File: config.mk
export PLATFORM = ihp-sg13g2
export DESIGN_NAME = note_lane_scheduler
export DESIGN_NICKNAME = d
export VERILOG_FILES = /design/src/rtl/note_lane_scheduler.sv
export SDC_FILE = /design/constraint.sdc
export NUM_CORES = 1
export LEC_CHECK = 0
export ABC_CLOCK_PERIOD_IN_PS = 6000
export BUFFER_PORTS_ARGS = -buffer_cell sg13g2_buf_4
export CAP_MARGIN = 10
export CORE_UTILIZATION = 50
export CTS_BUF_LIST = sg13g2_buf_16
export CTS_CLUSTER_DIAMETER = 30
export CTS_CLUSTER_SIZE = 8
export DETAILED_ROUTE_END_ITERATION = 7
export GPL_ROUTABILITY_DRIVEN = 0
export PLACE_DENSITY_LB_ADDON = 0.3
export SYNTH_ARGS = -nofsm -noshare
export SYNTH_HDL_FRONTEND = slang
export SYNTH_SLANG_ARGS = --single-unit
File: constraint.sdc
create_clock -name frame_clk -period 6 [get_ports frame_clk]
set_clock_uncertainty 0.1 [all_clocks]
set_input_delay 1.2 -clock frame_clk [delete_from_list [all_inputs] [get_ports frame_clk]]
set_output_delay 1.2 -clock frame_clk [all_outputs]
set_load 0.005 [all_outputs]
File: src/rtl/note_lane_scheduler.sv
// note_lane_scheduler
//   Sequences the arrow-dropper lanes of the rhythm game. Walks a chart of
//   (frame, lane) spawn entries and pulses a one-cycle spawn strobe to the
//   matching dropper lane. Tracks which lanes hold a live arrow and folds
//   per-lane hit/miss reports into score, combo and hit/miss counters.
//
// Ports
//   frame_clk       frame clock (single clock domain)
//   Reset           asynchronous active-low reset
//   keycode         primary keycode from the keyboard decoder
//   keycode_second  secondary keycode from the keyboard decoder
//   chart_addr      chart ROM address (ROM is combinational-read)
//   chart_time      frame number at which the addressed entry spawns
//   chart_lane      lane of the addressed entry
//   chart_valid     0 marks the end of the chart
//   lane_hit        per-lane pulse: arrow hit inside the window
//   lane_miss       per-lane pulse: arrow reached the bottom
//   spawn           one-cycle spawn strobe to a dropper lane (one-hot or zero)
//   lane_active     lane currently holds a live arrow
//   frame_cnt       frames elapsed in RUN (saturating)
//   score           accumulated score (saturating)
//   combo           current consecutive-hit count (saturating)
//   max_combo       best combo of the run
//   hit_cnt         total hits (saturating)
//   miss_cnt        total misses (saturating)
//   run_state       0 IDLE, 1 RUN, 2 DONE

module note_lane_scheduler #(
  parameter int          NUM_LANES  = 4,
  parameter int          CHART_AW   = 6,
  parameter int          HIT_POINTS = 10,
  parameter logic [7:0]  START_KEY  = 8'h2C,
  parameter logic [7:0]  RESET_KEY  = 8'h01,
  localparam int         LW         = (NUM_LANES > 1) ? $clog2(NUM_LANES) : 1
) (
  input  logic                  frame_clk,
  input  logic                  Reset,
  input  logic [7:0]            keycode,
  input  logic [7:0]            keycode_second,
  output logic [CHART_AW-1:0]   chart_addr,
  input  logic [11:0]           chart_time,
  input  logic [LW-1:0]         chart_lane,
  input  logic                  chart_valid,
  input  logic [NUM_LANES-1:0]  lane_hit,
  input  logic [NUM_LANES-1:0]  lane_miss,
  output logic [NUM_LANES-1:0]  spawn,
  output logic [NUM_LANES-1:0]  lane_active,
  output logic [11:0]           frame_cnt,
  output logic [15:0]           score,
  output logic [7:0]            combo,
  output logic [7:0]            max_combo,
  output logic [7:0]            hit_cnt,
  output logic [7:0]            miss_cnt,
  output logic [1:0]            run_state
);

  typedef enum logic [1:0] {
    ST_IDLE = 2'd0,
    ST_RUN  = 2'd1,
    ST_DONE = 2'd2
  } state_t;

  localparam logic [CHART_AW-1:0] LAST_ADDR = '1;

  state_t                 state_q, state_d;
  logic [CHART_AW-1:0]    chart_addr_q, chart_addr_d;
  logic                   exhausted_q, exhausted_d;
  logic [NUM_LANES-1:0]   lane_active_q, lane_active_d;
  logic [11:0]            frame_cnt_q, frame_cnt_d;
  logic [15:0]            score_q, score_d;
  logic [7:0]             combo_q, combo_d;
  logic [7:0]             max_combo_q, max_combo_d;
  logic [7:0]             hit_cnt_q, hit_cnt_d;
  logic [7:0]             miss_cnt_q, miss_cnt_d;

  logic [NUM_LANES-1:0]   spawn_vec;
  logic                   spawn_fire;
  logic [NUM_LANES-1:0]   valid_hit;
  logic [NUM_LANES-1:0]   valid_miss;
  logic [7:0]             hit_num;
  logic [7:0]             miss_num;
  logic [16:0]            score_sum;
  logic [8:0]             combo_sum;
  logic [8:0]             hit_sum;
  logic [8:0]             miss_sum;
  logic                   start_key;
  logic                   reset_key;
  logic                   chart_done;

  assign start_key  = (keycode == START_KEY) || (keycode_second == START_KEY);
  assign reset_key  = (keycode == RESET_KEY) || (keycode_second == RESET_KEY);
  // Once the final ROM address has spawned, the chart is treated as ended
  // even if that address never carried an end marker.
  assign chart_done = !chart_valid || exhausted_q;

  // The head chart entry spawns only when it is due and its lane is free.
  // A blocked head entry holds back everything behind it (in-order chart).
  always_comb begin
    spawn_vec  = '0;
    spawn_fire = 1'b0;
    if (state_q == ST_RUN && !chart_done && frame_cnt_q >= chart_time &&
        !lane_active_q[chart_lane]) begin
      spawn_fire            = 1'b1;
      spawn_vec[chart_lane] = 1'b1;
    end
  end

  // Reports only count against live arrows; a hit masks a miss on the same
  // lane in the same cycle.
  always_comb begin
    valid_hit  = '0;
    valid_miss = '0;
    if (state_q == ST_RUN) begin
      valid_hit  = lane_hit & lane_active_q;
      valid_miss = lane_miss & lane_active_q & ~lane_hit;
    end
  end

  always_comb begin
    hit_num  = '0;
    miss_num = '0;
    for (int i = 0; i < NUM_LANES; i++) begin
      hit_num  = hit_num + 8'(valid_hit[i]);
      miss_num = miss_num + 8'(valid_miss[i]);
    end
  end

  // Wide sums so saturation is a simple carry-out check.
  assign score_sum = {1'b0, score_q} + 17'(hit_num * 8'(HIT_POINTS));
  assign combo_sum = {1'b0, combo_q} + {1'b0, hit_num};
  assign hit_sum   = {1'b0, hit_cnt_q} + {1'b0, hit_num};
  assign miss_sum  = {1'b0, miss_cnt_q} + {1'b0, miss_num};

  // Run-state machine and all statistics updates.
  always_comb begin
    state_d       = state_q;
    chart_addr_d  = chart_addr_q;
    exhausted_d   = exhausted_q;
    lane_active_d = lane_active_q;
    frame_cnt_d   = frame_cnt_q;
    score_d       = score_q;
    combo_d       = combo_q;
    max_combo_d   = max_combo_q;
    hit_cnt_d     = hit_cnt_q;
    miss_cnt_d    = miss_cnt_q;

    case (state_q)
      ST_IDLE: begin
        if (start_key) begin
          state_d       = ST_RUN;
          chart_addr_d  = '0;
          exhausted_d   = 1'b0;
          lane_active_d = '0;
          frame_cnt_d   = '0;
          score_d       = '0;
          combo_d       = '0;
          max_combo_d   = '0;
          hit_cnt_d     = '0;
          miss_cnt_d    = '0;
        end
      end

      ST_RUN: begin
        if (frame_cnt_q != 12'hFFF) begin
          frame_cnt_d = frame_cnt_q + 12'd1;
        end

        // Spawn is ORed in after the clear so a lane freed and refilled in
        // the same cycle ends up active.
        lane_active_d = (lane_active_q & ~(valid_hit | valid_miss)) | spawn_vec;

        if (spawn_fire) begin
          if (chart_addr_q == LAST_ADDR) begin
            exhausted_d = 1'b1;
          end else begin
            chart_addr_d = chart_addr_q + 1'b1;
          end
        end

        score_d    = score_sum[16] ? 16'hFFFF : score_sum[15:0];
        hit_cnt_d  = hit_sum[8] ? 8'hFF : hit_sum[7:0];
        miss_cnt_d = miss_sum[8] ? 8'hFF : miss_sum[7:0];

        if (miss_num != 8'd0) begin
          combo_d = '0;
        end else begin
          combo_d = combo_sum[8] ? 8'hFF : combo_sum[7:0];
        end
        max_combo_d = (combo_d > max_combo_q) ? combo_d : max_combo_q;

        if (chart_done && lane_active_q == '0) begin
          state_d = ST_DONE;
        end
      end

      ST_DONE: begin
        if (reset_key) begin
          state_d = ST_IDLE;
        end
      end

      default: begin
        state_d = ST_IDLE;
      end
    endcase
  end

  always_ff @(posedge frame_clk or negedge Reset) begin
    if (!Reset) begin
      state_q       <= ST_IDLE;
      chart_addr_q  <= '0;
      exhausted_q   <= 1'b0;
      lane_active_q <= '0;
      frame_cnt_q   <= '0;
      score_q       <= '0;
      combo_q       <= '0;
      max_combo_q   <= '0;
      hit_cnt_q     <= '0;
      miss_cnt_q    <= '0;
    end else begin
      state_q       <= state_d;
      chart_addr_q  <= chart_addr_d;
      exhausted_q   <= exhausted_d;
      lane_active_q <= lane_active_d;
      frame_cnt_q   <= frame_cnt_d;
      score_q       <= score_d;
      combo_q       <= combo_d;
      max_combo_q   <= max_combo_d;
      hit_cnt_q     <= hit_cnt_d;
      miss_cnt_q    <= miss_cnt_d;
    end
  end

  assign chart_addr  = chart_addr_q;
  assign spawn       = spawn_vec;
  assign lane_active = lane_active_q;
  assign frame_cnt   = frame_cnt_q;
  assign score       = score_q;
  assign combo       = combo_q;
  assign max_combo   = max_combo_q;
  assign hit_cnt     = hit_cnt_q;
  assign miss_cnt    = miss_cnt_q;
  assign run_state   = state_q;

endmodule

==> impl_metrics.yaml, run 1 <==
drt:
  metal2_wirelength_um: 12100
  metal4_length_um: 1270
  number_of_iterations_in_the_first_detailed_routing_pass: 5
  postRouteWirelength_um: 23100
  wl_per_cell_um: 26.9
  vias_after_detailed_routing: 5770
  detailedRoute.firstIterationViolations: 444
  via_per_inst: 6.70
  detailroute.wirelength.metal3_um: 9820
  postRouteAntennaNets: 0
  detail_route.drc_violations: 0
floorplan:
  chipWidth_um: 177
  design.core.area_mm2: 0.0198
  floorplan.rows: 37
  die-area_mm2: 0.0314
  initial_core_utilization: 0.510
  fp.dieH_um: 177
  taps: 0
  ioPinCount: 117
sta:
  timing.final.setup_violations: 0
  totalNegativeSetupSlack_ps: 0
  finalHoldViolations: 0
  worst_slew_pin_slew_ps: 605
  maxClockFrequency_ghz: 0.267
  slew_headroom: 0.759
  final_max_slew_viol_count: 0
  drv_fanout: 1
  final_period_minus_worst_setup_slack_ps: 3740
  finalCritPeriodShare: 0.623
  grt_setup_unrepaired: "false"
synthesis:
  mappedNetlistArea_mm2: 0.0101
  post_synth_xor_area_fraction: 0.0158
  synth.ff_latch_count: 73
  ys.warnings.count: 1
  synth_simple_gate_area_frac: 0.308
  synth_compound_area_frac: 0.186
  synth-seq-area-share: 0.354
  avgSynthCellArea_um2: 13.8
  muxShareOfSynthArea: 0.0433
  main_combinational_cell_family_by_area_after_synthesis: "simple AND/OR/NAND/NOR gates"
  synthCells: 730
  number_of_nets_in_the_synthesized_netlist: 771
  synthDistinctLibCells: 35
critical_path:
  path_cells: "buf_4, nand2b_1, o21ai_1, a22oi_1, a21o_1, nand3_1, a21o_1, a21oi_1, nand2_1, nor2_1, buf_4"
  worst_setup_path_end_kind: "primary output"
  worstSetupStartpointType: "input pin"
  critical_path.slowest_cell: "sg13g2_a21oi_1"
  critical-path-max-stage-delay_ps: 200
  timing.setup.critical_path_class: "in2out"
  worst-endpoint-arrival_ps: 2440
  cp_max_fo: 6
  worst_ep_required_time_ps: 4700
finish:
  final_layout_size_suffix_gt1_frac: 0.172
  filler_cell_count: 1034
  antenna_cells_inserted: 0
  area_delta_synth_final_pct: 21.7
  finish.instance_area_mm2: 0.0123
  design.final.nets: 897
clocking:
  numCtsBuffers: 17
  hold_buffers: 0
  ctsLongestPathBuffers: 2
  cts.repair_timing.setup_buffer_count: 0
  cts_tree: "done"
  cts_root_buf: "sg13g2_buf_16"
  number_of_levels_in_the_clock_h_tree: 4
  clk_latency_ps: 210
  cts.sink_count: 73
  cts-resized-gates: 0
  worst_setup_hold_path_clk_slew_ps: 20
run_status:
  violations: "fanout limit"
  run_status: "finished with violations"
grt:
  first_global_vias: 5682
  grt_ovf: 0
  globalRouteTotalUtil: 0.101
  grt_start_max_net_pins: 17
  grt_antenna_before_repair: 0
  grt_pass1_wl_um: 37000
placement:
  io_buffers: 116
  placedInstanceArea_mm2: 0.0115
  post-dp-hpwl_um: 18200
pwr:
  power.share.combinational: 0.147
  sw_frac_of_total: 0.210
  total_switching_power_uw: 345
  pd_cells_mw_per_mm2: 134
  share_seq_of_total_power: 0.497
  p_int_mw: 1.30
  ir_worst_vdd_mv: 2.23
  clock_power_share: 0.356
  leakage_nw: 558
run:
  cap_violations: 0
hold_path:
  hold_path_class: "reg2reg"
metal layers:
metal / GRT usage / up-vias / part of all wire
Metal5: 0 / - / 0
Metal4: 0.00303 / 0 / 0.055
Metal3: 0.149 / 228 / 0.42
Metal2: 0.267 / 2655 / 0.52
Metal1: - / 2887 / -
final timing paths:
check / to / startpoint / slack, ps / cells past startpoint
setup / recovery: spawn[2] / chart_time[0] / 2260 / 11
hold / removal: exhausted_q / exhausted_q / 190 / 2
setup reg to reg: max_combo[0] / run_state[1] / 3170 / 13
hold reg to reg: exhausted_q / exhausted_q / 190 / 2
max in group asynchronous: lane_active[2] / Reset / 3660 / 5
min in group asynchronous: miss_cnt[7] / Reset / 1100 / 1
cell usage after synthesis:
master / instances / area (um2)
sg13g2_a21o_1: 28 / 356
sg13g2_a21oi_1: 55 / 499
sg13g2_a221oi_1: 13 / 189
sg13g2_a22oi_1: 13 / 141
sg13g2_and2_1: 18 / 163
sg13g2_and2_2: 1 / 10.9
sg13g2_and3_1: 14 / 178
sg13g2_and4_1: 8 / 116
sg13g2_buf_1: 37 / 269
sg13g2_buf_16: 1 / 45.4
sg13g2_buf_2: 7 / 63.5
sg13g2_buf_4: 10 / 145
sg13g2_buf_8: 7 / 165
sg13g2_dfrbpq_1: 73 / 3580
sg13g2_inv_1: 45 / 245
sg13g2_mux2_1: 22 / 399
sg13g2_mux4_1: 1 / 38.1
sg13g2_nand2_1: 61 / 443
sg13g2_nand2_2: 5 / 54.4
sg13g2_nand2b_1: 35 / 318
sg13g2_nand3_1: 33 / 299
sg13g2_nand3b_1: 6 / 76.2
sg13g2_nand4_1: 29 / 316
sg13g2_nor2_1: 49 / 356
sg13g2_nor2b_1: 7 / 63.5
sg13g2_nor3_1: 27 / 245
sg13g2_nor3_2: 6 / 98.0
sg13g2_nor4_1: 13 / 142
sg13g2_nor4_2: 3 / 65.3
sg13g2_o21ai_1: 77 / 699
sg13g2_or2_1: 9 / 81.6
sg13g2_or3_1: 2 / 25.4
sg13g2_or4_1: 4 / 58.1
sg13g2_xnor2_1: 7 / 102
sg13g2_xor2_1: 4 / 58.1
power groups by stage:
| stage | combinational [mW] | sequential [mW] | clock, mW |
|---|---|---|---|
| 2_1_floorplan | 0.139 | 0.794 | 0 |
| 3_3_place_gp | 0.236 | 0.817 | 0 |
| 3_5_place_dp | 0.243 | 0.820 | 0 |
| 4_1_cts | 0.244 | 0.816 | 0.589 |
| 5_1_grt | 0.267 | 0.826 | 0.608 |
| 6_report | 0.242 | 0.816 | 0.583 |
placed cells by master, fill, tap and decap left out, drive strengths merged:
master / instances
o21ai: 77
dfrbpq: 73
a221oi: 13
and3: 14
and2: 19
xor2: 4
a21o: 28
mux4: 1
a21oi: 55
or2: 9
nand2b: 35
nand2: 66
mux2: 22
nand4: 29
a22oi: 13
inv: 52
and4: 8
nor4: 16
nor3: 33
or3: 2
xnor2: 7
nor2: 49
nor2b: 7
or4: 4
nand3: 33
buf: 186
nand3b: 6
layout make-up:
type | count | area (um2) | share of cell area
inverter | 45 | 245 | 0.0199
timing repair buffer | 169 | 2070 | 0.168
clock buffer | 17 | 771 | 0.0628
sequential | 73 | 3580 | 0.291
multi-input combinational | 550 | 5590 | 0.455
clock inverter | 7 | 38.1 | 0.00310
sequential cells by signal, indices dropped and copies added (netlist names):
signal       cells
score           16
run_state        2
exhausted_q      1
lane_active      4
combo            8
miss_cnt         8
chart_addr       6
max_combo        8
frame_cnt       12
hit_cnt          8
worst max-delay path, delay by kind of cell:
kind,cells,cell delay (ps)
buf+inv,2,170
compound gates,5,670
simple gates,4,410
cell families after synthesis:
| logic type | Yosys count |
|---|---|
| AOI/OAI and AO/OA | 186 |
| xor gates and xnor gates | 11 |
| buffers and inverters | 107 |
| DFF | 73 |
| muxes | 23 |
| and+or+nand+nor | 330 |
stage by stage:
step                      power [mW]  utilization  hold WS [ps]  setup WS (ps)  cells
after global placement          1.05        0.580           175           2320    837
final                           1.64        0.620           189           2260    861
after floorplan                0.933            -           160           2490    730
after detailed placement        1.06        0.580           178           2260    837
after CTS                       1.65        0.620           184           2260    861
after global routing            1.70        0.620           201           2070    861
(Power assumes the default switching activity.)
==> inputs of run 2 (changes only) <==
ABC_AREA = 1   (was default)
ABC_CLOCK_PERIOD_IN_PS = 3430   (was 6000)
clock period = 3.43 ns   (was 6 ns; I/O delays follow)
==> run 2 against run 1 <==
Net effect: the flow still finishes with violations (fanout limit); critical path depth up 17; register-to-register slack worse by 2900 ps; global-route usage down 0.42 points; combinational power rose to 4.0 times the previous value; non-clock buffer count down 17; die area down 16%; sequential power up 86%; power up 110%; via count down 20%; clock-buffer cell count unchanged; sequential cell count unchanged; first-iteration DRC count down 20%; critical path type is now reg2reg; highest routed layer unchanged.
==> impl_metrics.yaml, run 2 <==
drt:
  wl_per_cell_um: 24.1
  postRouteWirelength_um: 18500
  postRouteAntennaNets: 0
  via_per_inst: 5.99
  detailedRoute.firstIterationViolations: 356
  number_of_iterations_in_the_first_detailed_routing_pass: 5
  detail_route.drc_violations: 0
  vias_after_detailed_routing: 4601
run:
  cap_violations: 0
sta:
  maxClockFrequency_ghz: 0.314
  slew_headroom: 0.868
  finalCritPeriodShare: 0.928
  totalNegativeSetupSlack_ps: 0
  final_max_slew_viol_count: 0
  finalHoldViolations: 0
  timing.final.setup_violations: 0
  worst_slew_pin_slew_ps: 331
  final_period_minus_worst_setup_slack_ps: 3180
  drv_fanout: 1
grt:
  globalRouteTotalUtil: 0.0971
  grt_start_max_net_pins: 17
  first_global_vias: 4576
  grt_antenna_before_repair: 0
  grt_pass1_wl_um: 29300
  grt_ovf: 0
finish:
  most_frequent_cells_in_the_layout: "117 x sg13g2_buf_4, 103 x sg13g2_inv_1, 83 x sg13g2_nand2_1"
  finish.instance_area_mm2: 0.0108
  area_delta_synth_final_pct: 32.5
  final_layout_size_suffix_gt1_frac: 0.204
  layout.cells.non_filler: 768
  design.final.nets: 804
  filler_cell_count: 782
  finalCoreUtilization: 0.681
  largest_reg_flops: 16
  layout_commonest_cell: "sg13g2_buf_4"
  antenna_cells_inserted: 0
placement:
  placedInstanceArea_mm2: 0.00995
  post-dp-hpwl_um: 14700
  io_buffers: 116
  cell_total_after_placement: 740
pwr:
  p_int_mw: 2.54
  power.share.combinational: 0.278
  pd_cells_mw_per_mm2: 326
  clock_power_share: 0.290
  ir_worst_vdd_mv: 8.52
  sw_frac_of_total: 0.277
  total_switching_power_uw: 975
  share_seq_of_total_power: 0.432
  leakage_nw: 400
critical_path:
  worst-endpoint-arrival_ps: 3180
  worst_ep_required_time_ps: 3430
  worst_setup_path_end_kind: "flop"
  critPathBufInv: 6
  critical_path.slowest_cell: "sg13g2_dfrbpq_1"
  cp_max_fo: 8
  critPathTopFamily: "simple AND/OR/NAND/NOR gates"
  timing.critical_path.mode_cell: "sg13g2_nand2_1"
  worstSetupStartpointType: "flop"
  critical-path-max-stage-delay_ps: 260
  timing.setup.critical_path_class: "reg2reg"
run_status:
  violations: "fanout limit"
  run_status: "finished with violations"
synthesis:
  synth.ff_latch_count: 73
  mappedNetlistArea_mm2: 0.00815
  leading_cell_types_by_total_area_after_synthesis: "sg13g2_dfrbpq_1 44%, sg13g2_o21ai_1 7.7%, sg13g2_nand2_1 7.5%"
  synth_largest_type_area_fraction: 0.439
  synthCells: 607
  ys.warnings.count: 1
  synth-seq-area-share: 0.439
  avgSynthCellArea_um2: 13.4
  synth_most_common_cell: "sg13g2_inv_1"
  synth_flop_cell: "sg13g2_dfrbpq_1"
  synth_commonest_cells: "96 x sg13g2_inv_1, 84 x sg13g2_nand2_1, 73 x sg13g2_dfrbpq_1"
  yosysTopAreaCell: "sg13g2_dfrbpq_1"
  synthDistinctLibCells: 29
  number_of_nets_in_the_synthesized_netlist: 648
floorplan:
  floorplan.rows: 33
  fp.dieH_um: 163
  ioPinCount: 117
  initial_core_utilization: 0.514
  die-area_mm2: 0.0265
  chipWidth_um: 163
  design.core.area_mm2: 0.0159
  taps: 0
clocking:
  ctsLongestPathBuffers: 2
  numCtsBuffers: 17
  hold_buffers: 0
  cts.sink_count: 73
  cts_root_buf: "sg13g2_buf_16"
  worst_setup_hold_path_clk_slew_ps: 20
  cts_tree: "done"
  number_of_levels_in_the_clock_h_tree: 4
  clk_latency_ps: 210
hold_path:
  hold_path_class: "reg2reg"
-- run 2: changes by cell type in the layout (fill, tap and decap cells not counted), moves of 15 or more --
cell	delta
sg13g2_inv_1	+51
sg13g2_nand2b_1	-29
sg13g2_mux2_1	-22
sg13g2_nand2_1	+22
sg13g2_buf_1	-20
sg13g2_and2_1	-18
sg13g2_xnor2_1	+17
sg13g2_nand4_1	-16
sg13g2_nor2_1	+15
-- run 2: worst reg2reg max path, delay by kind of cell, from the launching register on --
kind,cells,stage delay [ps]
xor gates and xnor gates,1,140
AOI/OAI and AO/OA,1,100
buffers and inverters,6,710
DFF,1,260
and+or+nand+nor,20,1750
-- run 2: logic make-up after synthesis --
logic type | synth area share
AOI/OAI and AO/OA | 0.182
xor gates and xnor gates | 0.0481
buffers and inverters | 0.0808
DFF | 0.439
and+or+nand+nor | 0.250
-- run 2: repair_timing --
item | 4_1_cts | 5_1_grt
hold endpoints to repair | 0 | 0
setup buffers | 0 | 4
gates resized for setup | 0 | 2
endpoints found under the setup margin | 0 | 10
-- run 2: final timing paths --
path | from | endpoint | slack, ps | depth (start not counted)
worst max-delay path | run_state[0] | max_combo[1] | 250 | 28
min in group asynchronous | Reset | score[10] | 600 | 1
worst max register to register | run_state[0] | max_combo[1] | 250 | 28
max in group asynchronous | Reset | miss_cnt[7] | 1820 | 4
worst min register to register | score[0] | score[0] | 210 | 2
worst min-delay path | score[0] | score[0] | 210 | 2
-- run 2: layer usage --
| layer | share of wire | global-route usage | vias to the layer above | routed length, um |
|---|---|---|---|---|
| Metal1 | - | - | 2368 | - |
| Metal4 | 0.046 | 0.00347 | 0 | 845 |
| Metal5 | 0 | 0 | - | 0 |
| Metal2 | 0.53 | 0.256 | 2090 | 9820 |
| Metal3 | 0.42 | 0.143 | 143 | 7870 |
-- run 2: power by group through the flow --
stage	Clock [mW]	Sequential, mW	Combinational, mW
final	1.02	1.52	0.979
after detailed placement	0	1.53	0.968
after global routing	1.06	1.54	1.09
after floorplan	0	1.50	0.523
after global placement	0	1.53	0.945
after CTS	1.03	1.52	0.980
-- run 2: layout make-up --
type	instances	area, um2	area share
inverters	98	537	0.0497
flip-flops and latches	73	3580	0.331
clock inverters	7	38.1	0.00353
multi-input cells	421	3920	0.363
repair buffers	152	1960	0.181
clock buffers	17	771	0.0714
-- run 2: metrics by stage --
stage	worst slack (ps)	hold slack [ps]	power, mW
2_1_floorplan	426	176	2.02
4_1_cts	131	206	3.53
3_5_place_dp	-39.8	191	2.50
5_1_grt	-49.2	220	3.69
6_report	247	210	3.52
3_3_place_gp	124	190	2.47
